$ cat src/rtl/toll_booth_ctrl.sv
// Toll-lane controller: accumulates coin credit, returns excess as nickel pulses,
// opens the gate until a car passes or the gate timer expires, and flags gate runners.
module toll_booth_ctrl #(
  parameter int TOLL_CENTS   = 35,
  parameter int CREDIT_W     = 7,
  parameter int GATE_TIMEOUT = 16,
  parameter int TMR_W        = 5
) (
  input  logic                clk,
  input  logic                rst,
  input  logic                N1,
  input  logic                N2,
  input  logic                D,
  input  logic                Q,
  input  logic                car_pass,
  output logic [CREDIT_W-1:0] credit,
  output logic                Paid,
  output logic                Stop,
  output logic                change_nickel,
  output logic                coin_reject,
  output logic                violation
);

  typedef enum logic [1:0] {
    IDLE    = 2'd0,
    COLLECT = 2'd1,
    CHANGE  = 2'd2,
    PAID    = 2'd3
  } state_t;

  localparam logic [CREDIT_W-1:0] TOLL     = CREDIT_W'(TOLL_CENTS);
  localparam logic [CREDIT_W-1:0] NICKEL   = CREDIT_W'(5);
  localparam logic [CREDIT_W-1:0] DIME     = CREDIT_W'(10);
  localparam logic [CREDIT_W-1:0] QUARTER  = CREDIT_W'(25);
  localparam logic [TMR_W-1:0]    TMR_LAST = TMR_W'(GATE_TIMEOUT - 1);

  state_t              state_q, state_d;
  logic [CREDIT_W-1:0] credit_q, credit_d;
  logic [CREDIT_W-1:0] excess_q, excess_d;
  logic [TMR_W-1:0]    timer_q, timer_d;
  logic                paid_q, paid_d;
  logic                stop_q, stop_d;
  logic                change_nickel_q, change_nickel_d;
  logic                coin_reject_q, coin_reject_d;
  logic                violation_q, violation_d;
  logic [CREDIT_W-1:0] coin_sum_s;
  logic [CREDIT_W-1:0] credit_n_s;
  logic                coin_seen_s;

  always_comb begin
    coin_sum_s  = ({CREDIT_W{N1}} & NICKEL) + ({CREDIT_W{N2}} & NICKEL)
                + ({CREDIT_W{D}} & DIME) + ({CREDIT_W{Q}} & QUARTER);
    credit_n_s  = credit_q + coin_sum_s;
    coin_seen_s = (coin_sum_s != {CREDIT_W{1'b0}});
  end

  always_comb begin
    state_d  = state_q;
    credit_d = credit_q;
    excess_d = excess_q;
    timer_d  = timer_q;
    case (state_q)
      IDLE, COLLECT: begin
        if (coin_seen_s) begin
          credit_d = credit_n_s;
          if (credit_n_s < TOLL) begin
            state_d = COLLECT;
          end else if (credit_n_s == TOLL) begin
            state_d = PAID;
            timer_d = {TMR_W{1'b0}};
          end else begin
            state_d  = CHANGE;
            excess_d = credit_n_s - TOLL;
          end
        end else begin
          state_d = state_q;
        end
      end
      CHANGE: begin
        // Last nickel goes out on the cycle excess reaches 5; <= guards a corrupted excess.
        if (excess_q <= NICKEL) begin
          state_d  = PAID;
          excess_d = {CREDIT_W{1'b0}};
          timer_d  = {TMR_W{1'b0}};
        end else begin
          excess_d = excess_q - NICKEL;
        end
      end
      PAID: begin
        if (car_pass || (timer_q == TMR_LAST)) begin
          state_d  = IDLE;
          credit_d = {CREDIT_W{1'b0}};
          timer_d  = {TMR_W{1'b0}};
        end else begin
          timer_d = timer_q + TMR_W'(1);
        end
      end
      default: begin
        state_d  = IDLE;
        credit_d = {CREDIT_W{1'b0}};
        excess_d = {CREDIT_W{1'b0}};
        timer_d  = {TMR_W{1'b0}};
      end
    endcase

    // Outputs follow the next state so they are valid on the same edge as the transition.
    paid_d          = (state_d == PAID);
    stop_d          = ~paid_d;
    change_nickel_d = (state_d == CHANGE);
    coin_reject_d   = coin_seen_s && ((state_q == CHANGE) || (state_q == PAID));
    violation_d     = car_pass && stop_q;
  end

  always_ff @(posedge clk or posedge rst) begin
    if (rst) begin
      state_q         <= IDLE;
      credit_q        <= {CREDIT_W{1'b0}};
      excess_q        <= {CREDIT_W{1'b0}};
      timer_q         <= {TMR_W{1'b0}};
      paid_q          <= 1'b0;
      stop_q          <= 1'b1;
      change_nickel_q <= 1'b0;
      coin_reject_q   <= 1'b0;
      violation_q     <= 1'b0;
    end else begin
      state_q         <= state_d;
      credit_q        <= credit_d;
      excess_q        <= excess_d;
      timer_q         <= timer_d;
      paid_q          <= paid_d;
      stop_q          <= stop_d;
      change_nickel_q <= change_nickel_d;
      coin_reject_q   <= coin_reject_d;
      violation_q     <= violation_d;
    end
  end

  assign credit        = credit_q;
  assign Paid          = paid_q;
  assign Stop          = stop_q;
  assign change_nickel = change_nickel_q;
  assign coin_reject   = coin_reject_q;
  assign violation     = violation_q;

endmodule
$ cat config.mk
export PLATFORM = asap7
export DESIGN_NAME = toll_booth_ctrl
export DESIGN_NICKNAME = d
export VERILOG_FILES = /design/src/rtl/toll_booth_ctrl.sv
export SDC_FILE = /design/constraint.sdc
export NUM_CORES = 1
export LEC_CHECK = 0
export ABC_AREA = 0
export BUFFER_PORTS_ARGS = -buffer_cell BUFx4_ASAP7_75t_R
export CORE_ASPECT_RATIO = 0.75
export CORE_MARGIN = 1
export CORE_UTILIZATION = 45
export CORNER = TC
export CTS_CLUSTER_SIZE = 10
export DETAILED_ROUTE_END_ITERATION = 10
export PLACE_DENSITY = 0.71
export SYNTH_ARGS = -nofsm -noshare
export SYNTH_HDL_FRONTEND = slang
export SYNTH_SLANG_ARGS = --single-unit
$ cat constraint.sdc
# times in ps, capacitances in fF
create_clock -name clk -period 1384 [get_ports clk]
set_input_delay 69.2 -clock clk [delete_from_list [all_inputs] [get_ports clk]]
set_output_delay 69.2 -clock clk [all_outputs]
set_load 1 [all_outputs]
==> out/metrics.yaml, run 1 <==
status: "complete, no violations"
synth_cell_type_count: 44
internal_power_mw: 0.108
totalWireLength_um: 556
p_per_area_nw_per_um2: 5380
yosysMostFrequentCell: "INVx1"
yosysWarningCount: 1
power_frac_comb: 0.713
dp.final_hpwl_um: 445
grt_pass1_wl_um: 905
cts_hold_buffers: 0
path_common_cell: "FAx1"
setup_viol: 0
grt_usage: 0.0626
drc: 0
fmax_ghz: 1.75
cts_tree: "built"
first_pass_iters: 4
p_switching_mw: 0.0821
syn_area_sq_um: 31.7
io_buffers: 18
worst-setup-path-type: "input port to flip-flop"
m4_length_um: 62
async_flop_share: 1.00
synth_top_area_frac: 0.311
maxCapViolCount: 0
syn_to_final_growth_pct: 11.5
worst_pin_slew_ps: 226
synth-seq-cells: 26
wl_per_cell_um: 1.71
num_vias: 2256
reg2reg_from: "credit[0]"
synth_top_area_cell: "DFFASRHQNx1"
max_slew_margin: 0.295
rsz0062_at_grt: "no"
start_util: 0.468
fin_skew_ps: 6.71
wl_m2_um: 254
hold_class: "input port to flip-flop"
synth_common_cells: "34 x INVx1, 26 x DFFASRHQNx1, 17 x AO21x1, 15 x AND2x2"
drt_iter0_drc: 62
cts.repair.resized: 0
avgSynthCellArea_sq_um: 0.136
ioPinCount: 19
hold_slack_ps: 34.2
drive_gt1_frac: 0.318
num-nets-final: 284
cts_made_buffers: 3
cts_setup_buffers: 0
dp.cells: 322
path_max_fanout: 10
fp.dieW_um: 11.7
antennaDiodeCount: 0
crit_arrival_ps: 623
synth_area_leaders: "DFFASRHQNx1 31%, XNOR2x2 6.6%, AO21x1 4.7%, INVx1 4.7%, AND2x2 4.1%"
critPathLaunch: "Q"
fp.dieH_um: 9.27
gp_congestion: 0.545
p_seq_frac: 0.236
insertion_delay_ps: 53
via_per_inst: 6.92
p_leak_nw: 23.1
grt_max_degree: 27
worstPathRequired_ps: 1437
coreArea_sq_um: 67.9
final.min_clock_period_ps: 570
crit_chain: "BUFx4 > FAx1 > NOR2x1 > FAx1 > OR2x2 > INVx1 > AOI21x1 > OR5x1 > AND4x1 > AO21x1 > OR4x1 > AND3x1 > OR3x1 > AO221x2"
drv_slew: 0
hp-start: "car_pass"
ant_nets: 0
hold_violations: 0
finalCritPeriodShare: 0.412
clkTransAtPathRegs_ps: 49
first_global_vias: 1889
cpMaxStageDelayCell: "FAx1"
rows: 26
cp_slowest_stage_delay_ps: 103
dieArea_sq_um: 108
cts_buffer_depth: 2
swShare: 0.431
worstSetupStartpointType: "input port"
synth_cells: 233
fin_tns_setup_ps: 0
clkPwrFrac: 0.051
cts_root_buf: "BUFx2"
yosysSeqAreaShare: 0.311
grt_overflow_total: 0
cts_sinks: 26
ys.flop_type: "DFFASRHQNx1"
vdd_ir_drop_max_mv: 1.70
htreeDepth: 1
m3_length_um: 234
final_cells: 326
end_kind: "flip-flop"
## placed cells by master (no fill, tap or decap), drive strengths merged, types with 4 or more instances in the layout
cell       count
TIEHI         26
OR2            8
OAI22          4
XNOR2         14
NAND2          7
OR4           11
AOI21          9
BUF           21
AO22           6
AND3           8
AO21          17
AND2          15
NOR2          13
AND4           4
INV           35
AO32           7
OR3            8
OA21           8
OAI21          4
DFFASRHQN     26
## cell families (layout without fill, tap and decap cells)
family,count (synthesis),count (layout),share of synthesized area
adder cells (fa/ha/maj),4,4,0.0211
XOR/XNOR,16,16,0.0818
other,1,26,0.00138
AND/OR/NAND/NOR,79,79,0.244
flip-flops,26,26,0.311
buffers and inverters,40,56,0.0808
AO/OA/AOI/OAI,67,67,0.260
## sequential cells by signal (all words and copies together), names as in the netlist
| signal | flops |
|---|---|
| violation | 1 |
| credit | 7 |
| timer_q | 5 |
| Stop | 1 |
| Paid | 1 |
| state_q | 2 |
| excess_q | 7 |
| coin_reject | 1 |
| change_nickel | 1 |
## worst max-delay path, delay by kind of cell
kind / cells / cell delay (ps)
and+or+nand+nor: 7 / 289
adders and majority gates: 2 / 144
AOI/OAI and AO/OA: 3 / 76
buffers and inverters: 2 / 41
## layer usage
layer | share of wire | vias up | track usage
M7 | 0 | - | 0
M1 | - | 866 | -
M4 | 0.11 | 8 | 0.0215
M5 | 0.0072 | 0 | 0.00346
M2 | 0.46 | 1247 | 0.182
M6 | 0 | 0 | 0
M3 | 0.42 | 135 | 0.101
## path summary, 6_finish.rpt
| check | to | slack [ps] | cells past startpoint |
|---|---|---|---|
| min in group asynchronous | violation | 72 | 2 |
| max in group asynchronous | Stop | 1227 | 2 |
| min | violation | 34 | 2 |
| max | timer_q[2] | 814 | 14 |
| max reg2reg | timer_q[2] | 891 | 12 |
| min reg2reg | credit[1] | 63 | 1 |
## power by group through the flow
stage	Clock [mW]	Combinational [mW]	Sequential, mW
5_1_grt	0.0104	0.142	0.0458
2_1_floorplan	0	0.124	0.0418
3_3_place_gp	0	0.135	0.0457
6_report	0.00967	0.136	0.0450
4_1_cts	0.00989	0.136	0.0450
3_5_place_dp	0	0.136	0.0458
## metrics by stage
stage | total power [mW] | util | setup WS [ps] | cell area (sq um)
6_report | 0.190 | 0.522 | 814 | 35.4
5_1_grt | 0.198 | 0.522 | 795 | 35.4
4_1_cts | 0.191 | 0.522 | 814 | 35.4
3_5_place_dp | 0.181 | 0.517 | 752 | 35.1
3_3_place_gp | 0.181 | 0.517 | 764 | 35.1
2_1_floorplan | 0.166 | - | 840 | 32.8
## layout make-up
type                    count  area, sq um
clock buffers               3        0.219
clock inverters             1       0.0729
fillers                   357         32.5
inverters                  34         1.49
multi-input cells         166         19.3
flip-flops and latches     26         9.86
well taps                  52         1.52
tie cells                  26         1.14
repair buffers             18         1.84
Note: power is estimated with default switching activity, not from simulation.
==> run 2, diff against run 1 <==
Settings changed: PLACE_DENSITY 0.71 to 0.73.
Clock period 1384 ps to 507 ps, I/O delays scaled along.
==> out/metrics.yaml, run 2 (synthesis results as in run 1) <==
crit_family: "simple AND/OR/NAND/NOR gates"
first_global_vias: 2047
critPathLaunch: "credit[0]"
hp-start: "car_pass"
worst-setup-path-type: "flip-flop to flip-flop"
cts_sinks: 26
final_cells: 333
busiest_layer: "M2"
rows: 26
end_kind: "flip-flop"
finalCritPeriodShare: 0.949
dieArea_sq_um: 108
vdd_ir_drop_max_mv: 4.91
worstPathRequired_ps: 560
hold_violations: 0
final.min_clock_period_ps: 481
power_frac_comb: 0.719
m2_usage: 0.171
drive_gt1_frac: 0.335
antennaDiodeCount: 0
layout_commonest_cell: "INVx1"
layout_common_cells: "34 x INVx1, 26 x DFFASRHQNx1, 26 x TIEHIx1, 18 x BUFx4, 17 x AO21x1"
dp.cells: 328
pre_cts_ws_ps: -13.0
num-nets-final: 291
fp.dieW_um: 11.7
fin_skew_ps: 6.33
grt_overflow_total: 0
internal_power_mw: 0.303
totalWireLength_um: 560
crit_arrival_ps: 534
setup_viol: 0
cts_made_buffers: 3
reg2reg_from: "credit[0]"
cts_tree: "built"
syn_to_final_growth_pct: 13.4
p_switching_mw: 0.226
maxCapViolCount: 0
grt_util_m3: 0.116
p_per_area_nw_per_um2: 14700
num_vias: 2306
clkTransAtPathRegs_ps: 48
grt_pass1_wl_um: 934
grt_use_m4: 0.0230
cp_slowest_stage_delay_ps: 87
drt_iter0_drc: 58
ioPinCount: 19
swShare: 0.427
cts_root_buf: "BUFx2"
cts_setup_buffers: 0
crit_chain: "NOR2x1 > FAx1 > OR2x2 > INVx1 > AOI21x1 > OR5x1 > AND4x1 > AO21x1 > OR4x1 > AND3x1 > BUFx3 > OR4x1 > AO21x1"
dp.final_hpwl_um: 455
fmax_ghz: 2.08
p_leak_nw: 23.9
hold_slack_ps: 8.01
drv_slew: 0
htreeDepth: 1
rsz0062_at_grt: "no"
worstSetupStartpointType: "flip-flop"
via_per_inst: 6.92
grt_max_degree: 27
start_util: 0.468
fp.dieH_um: 9.27
setup_ws_ps: 26.0
path_max_fanout: 9
cts_hold_buffers: 1
gp_congestion: 0.546
io_buffers: 18
fin_tns_setup_ps: 0
hold_class: "input port to flip-flop"
first_pass_iters: 3
p_seq_frac: 0.232
cts.repair.resized: 0
status: "complete, no violations"
coreArea_sq_um: 67.9
ant_nets: 0
wl_per_cell_um: 1.68
worst-path-buf-inv: 2
drc: 0
max_slew_margin: 0.313
cts_buffer_depth: 2
worst_pin_slew_ps: 220
cpMaxStageDelayCell: "DFFASRHQNx1"
num-fill-cells: 351
insertion_delay_ps: 52
clkPwrFrac: 0.049
grt_usage: 0.0646
[run 2: cell count changes in the layout (fill, tap and decap cells not counted), sizes merged]
cell,change
BUF,+7
[run 2: layout make-up]
| class | count | area, sq um | area share |
|---|---|---|---|
| Multi-Input combinational cell | 166 | 19.3 | 0.535 |
| Tap cell | 52 | 1.52 | 0.0421 |
| Sequential cell | 26 | 9.86 | 0.274 |
| Timing Repair Buffer | 25 | 2.43 | 0.0676 |
| Inverter | 34 | 1.49 | 0.0413 |
| Clock inverter | 1 | 0.0729 | 0.00203 |
| Tie cell | 26 | 1.14 | 0.0316 |
| Clock buffer | 3 | 0.219 | 0.00608 |
[run 2: path summary, 6_finish.rpt]
kind | endpoint | slack (ps) | depth (start not counted)
max reg2reg | timer_q[1] | 26 | 13
min in group asynchronous | violation | 28 | 2
min | violation | 8 | 3
max in group asynchronous | Stop | 395 | 2
min reg2reg | credit[1] | 63 | 1
max | timer_q[1] | 26 | 13
[run 2: power groups by stage]
| stage | clock, mW | combinational [mW] | sequential [mW] |
|---|---|---|---|
| CTS | 0.0268 | 0.380 | 0.123 |
| detailed placement | 0 | 0.379 | 0.125 |
| global placement | 0 | 0.378 | 0.125 |
| global route | 0.0288 | 0.396 | 0.125 |
| finish | 0.0260 | 0.380 | 0.123 |
| floorplan | 0 | 0.339 | 0.114 |
[run 2: metal layers]
layer | up-vias | wire (um)
M1 | 881 | -
M3 | 133 | 250
M4 | 13 | 64
M7 | - | 0
M6 | 0 | 0
M2 | 1279 | 238
M5 | 0 | 6
[run 2: per-stage QoR]
stage          instance area (sq um)  total power [mW]  utilization
2_1_floorplan                   32.8             0.453            -
3_3_place_gp                    35.6             0.502        0.525
3_5_place_dp                    35.6             0.504        0.525
4_1_cts                         36.0             0.529        0.531
5_1_grt                         36.0             0.550        0.531
6_report                        36.0             0.529        0.531
[run 2: worst reg2reg max path: stages (launching register included)]
cell and delay (ps):
DFFASRHQNx1 87, NOR2x1 27, FAx1 30, OR2x2 32, INVx1 11, AOI21x1 14, OR5x1 53, AND4x1 23
AO21x1 25, OR4x1 44, AND3x1 47, BUFx3 35, OR4x1 33, AO21x1 21
==> run 3, diff against run 2 <==
Clock period 507 ps to 415 ps, I/O delays scaled along.
==> out/metrics.yaml, run 3 (synthesis results as in run 1) <==
status: "finished, violations left"
violations: "negative setup slack"
gp_congestion: 0.545
cts_sinks: 26
internal_power_mw: 0.433
vdd_ir_drop_max_mv: 5.61
finalCritPeriodShare: 1.03
num-nets-final: 328
grt_use_m4: 0.0197
power_frac_comb: 0.755
hold-path-cell-count: 3
hold_class: "input port to flip-flop"
p_switching_mw: 0.294
grt_overflow_total: 0
dieArea_sq_um: 108
m2_usage: 0.192
crit_chain: "NOR2x1 > FAx1 > BUFx3 > BUFx3 > XNOR2x2 > XNOR2x2 > OR2x2 > NOR2x1 > AO211x2 > AND3x2 > BUFx6f > NOR3x2 > AO32x1"
fp.dieH_um: 9.27
path_max_fanout: 7
layout_common_cells: "40 x BUFx3, 33 x INVx1, 26 x DFFASRHQNx1, 26 x TIEHIx1, 18 x BUFx4"
final.min_clock_period_ps: 428
antennaDiodeCount: 0
hp-start: "car_pass"
r2r_setup_slack_ps: -13
dp.final_hpwl_um: 481
clkPwrFrac: 0.043
layout_commonest_cell: "BUFx3"
worst-setup-path-type: "flip-flop to flip-flop"
ioPinCount: 19
io_buffers: 18
cts_buffer_depth: 2
worst_pin_slew_ps: 110
cp_slowest_stage_delay_ps: 70
max_slew_margin: 0.656
cts_root_buf: "BUFx2"
setup_ws_ps: -13.4
regToRegEndpoint: "excess_q[6]"
grt_pass1_wl_um: 998
worst-path-buf-inv: 3
insertion_delay_ps: 52
first_global_vias: 2180
fin_skew_ps: 6.11
drive_gt1_frac: 0.428
grt_util_m3: 0.121
crit_arrival_ps: 482
hold_violations: 0
m3_length_um: 264
reg2reg_from: "credit[0]"
busiest_layer: "M2"
fmax_ghz: 2.33
maxCapViolCount: 0
cts_made_buffers: 3
grt_max_degree: 27
syn_to_final_growth_pct: 24.7
fp.dieW_um: 11.7
wl_m2_um: 263
clkTransAtPathRegs_ps: 46
p_leak_nw: 28.9
p_seq_frac: 0.201
start_util: 0.468
drt_iter0_drc: 64
via_per_inst: 6.53
placed_area_sq_um: 38.7
num_vias: 2415
first_pass_iters: 2
cpMaxStageDelayCell: "DFFASRHQNx1"
stdcell_area_sq_um: 39.6
setup_viol: 10
crit_family: "simple AND/OR/NAND/NOR gates"
drc: 0
totalWireLength_um: 598
worstSetupStartpointType: "flip-flop"
m4_length_um: 65
ant_nets: 0
wl_per_cell_um: 1.62
coreArea_sq_um: 67.9
hold_slack_ps: 3.80
finish.utilization: 0.583
end_kind: "flip-flop"
cts_tree: "built"
drv_slew: 0
p_per_area_nw_per_um2: 18400
whs_endpoint: "violation"
r2r_cells: 13
htreeDepth: 1
grt_usage: 0.0692
rows: 26
rsz0062_at_grt: "yes"
swShare: 0.405
worstPathRequired_ps: 469
run 3: changes by cell type in the layout (fill, tap and decap cells not counted), sizes merged:
cell	previous run	this run
BUF	28	65
run 3: layout make-up:
class	count	area, sq um
Clock buffer	3	0.219
Multi-Input combinational cell	166	19.5
Timing Repair Buffer	62	5.77
Inverter	34	1.50
Clock inverter	1	0.0729
Tap cell	52	1.52
Tie cell	26	1.14
Sequential cell	26	9.86
Fill cell	344	28.3
run 3: through the flow:
stage / setup slack, ps / total power [mW] / TNS [ps] / instances
after floorplan: -75.1 / 0.554 / -988 / 258
after global placement: -64.7 / 0.675 / -960 / 362
after detailed placement: -72.6 / 0.679 / -1108 / 362
after CTS: -9.06 / 0.717 / -72.9 / 370
after global routing: -24.1 / 0.755 / -260 / 370
final: -13.4 / 0.727 / -80.4 / 370
run 3: tightest hold or removal path, cell delays in order:
cell and delay, ps:
BUFx2 15, BUFx4 25, AND2x2 19
run 3: repair_timing:
item                                    CTS  global route
hold buffers                              2             0
gates resized for setup                   3             5
endpoints found under the hold margin    13             0
cloned                                    1             0
endpoints found under the setup margin   16            16
setup buffers                             1             0
pin swaps                                10             6
run 3: worst max-delay path by stage:
stage / from / end / slack, ps / cells after the start
detailed placement: N1 / excess_q[6] / -73 / 15
global route: credit[0] / excess_q[6] / -24 / 13
floorplan: N1 / timer_q[2] / -75 / 13
global placement: N1 / excess_q[6] / -65 / 15
CTS: credit[0] / excess_q[6] / -9 / 12
finish: credit[0] / excess_q[6] / -13 / 13
run 3: power groups by stage:
stage	combinational, mW	clock [mW]	sequential (mW)
detailed placement	0.531	0	0.148
floorplan	0.415	0	0.139
finish	0.549	0.0315	0.146
global route	0.573	0.0342	0.148
global placement	0.528	0	0.148
CTS	0.539	0.0325	0.145
run 3: per-layer routing:
metal | share of wire | vias up
M5 | 0.0067 | 0
M7 | 0 | -
M1 | - | 954
M4 | 0.11 | 12
M6 | 0 | 0
M2 | 0.44 | 1301
M3 | 0.44 | 148
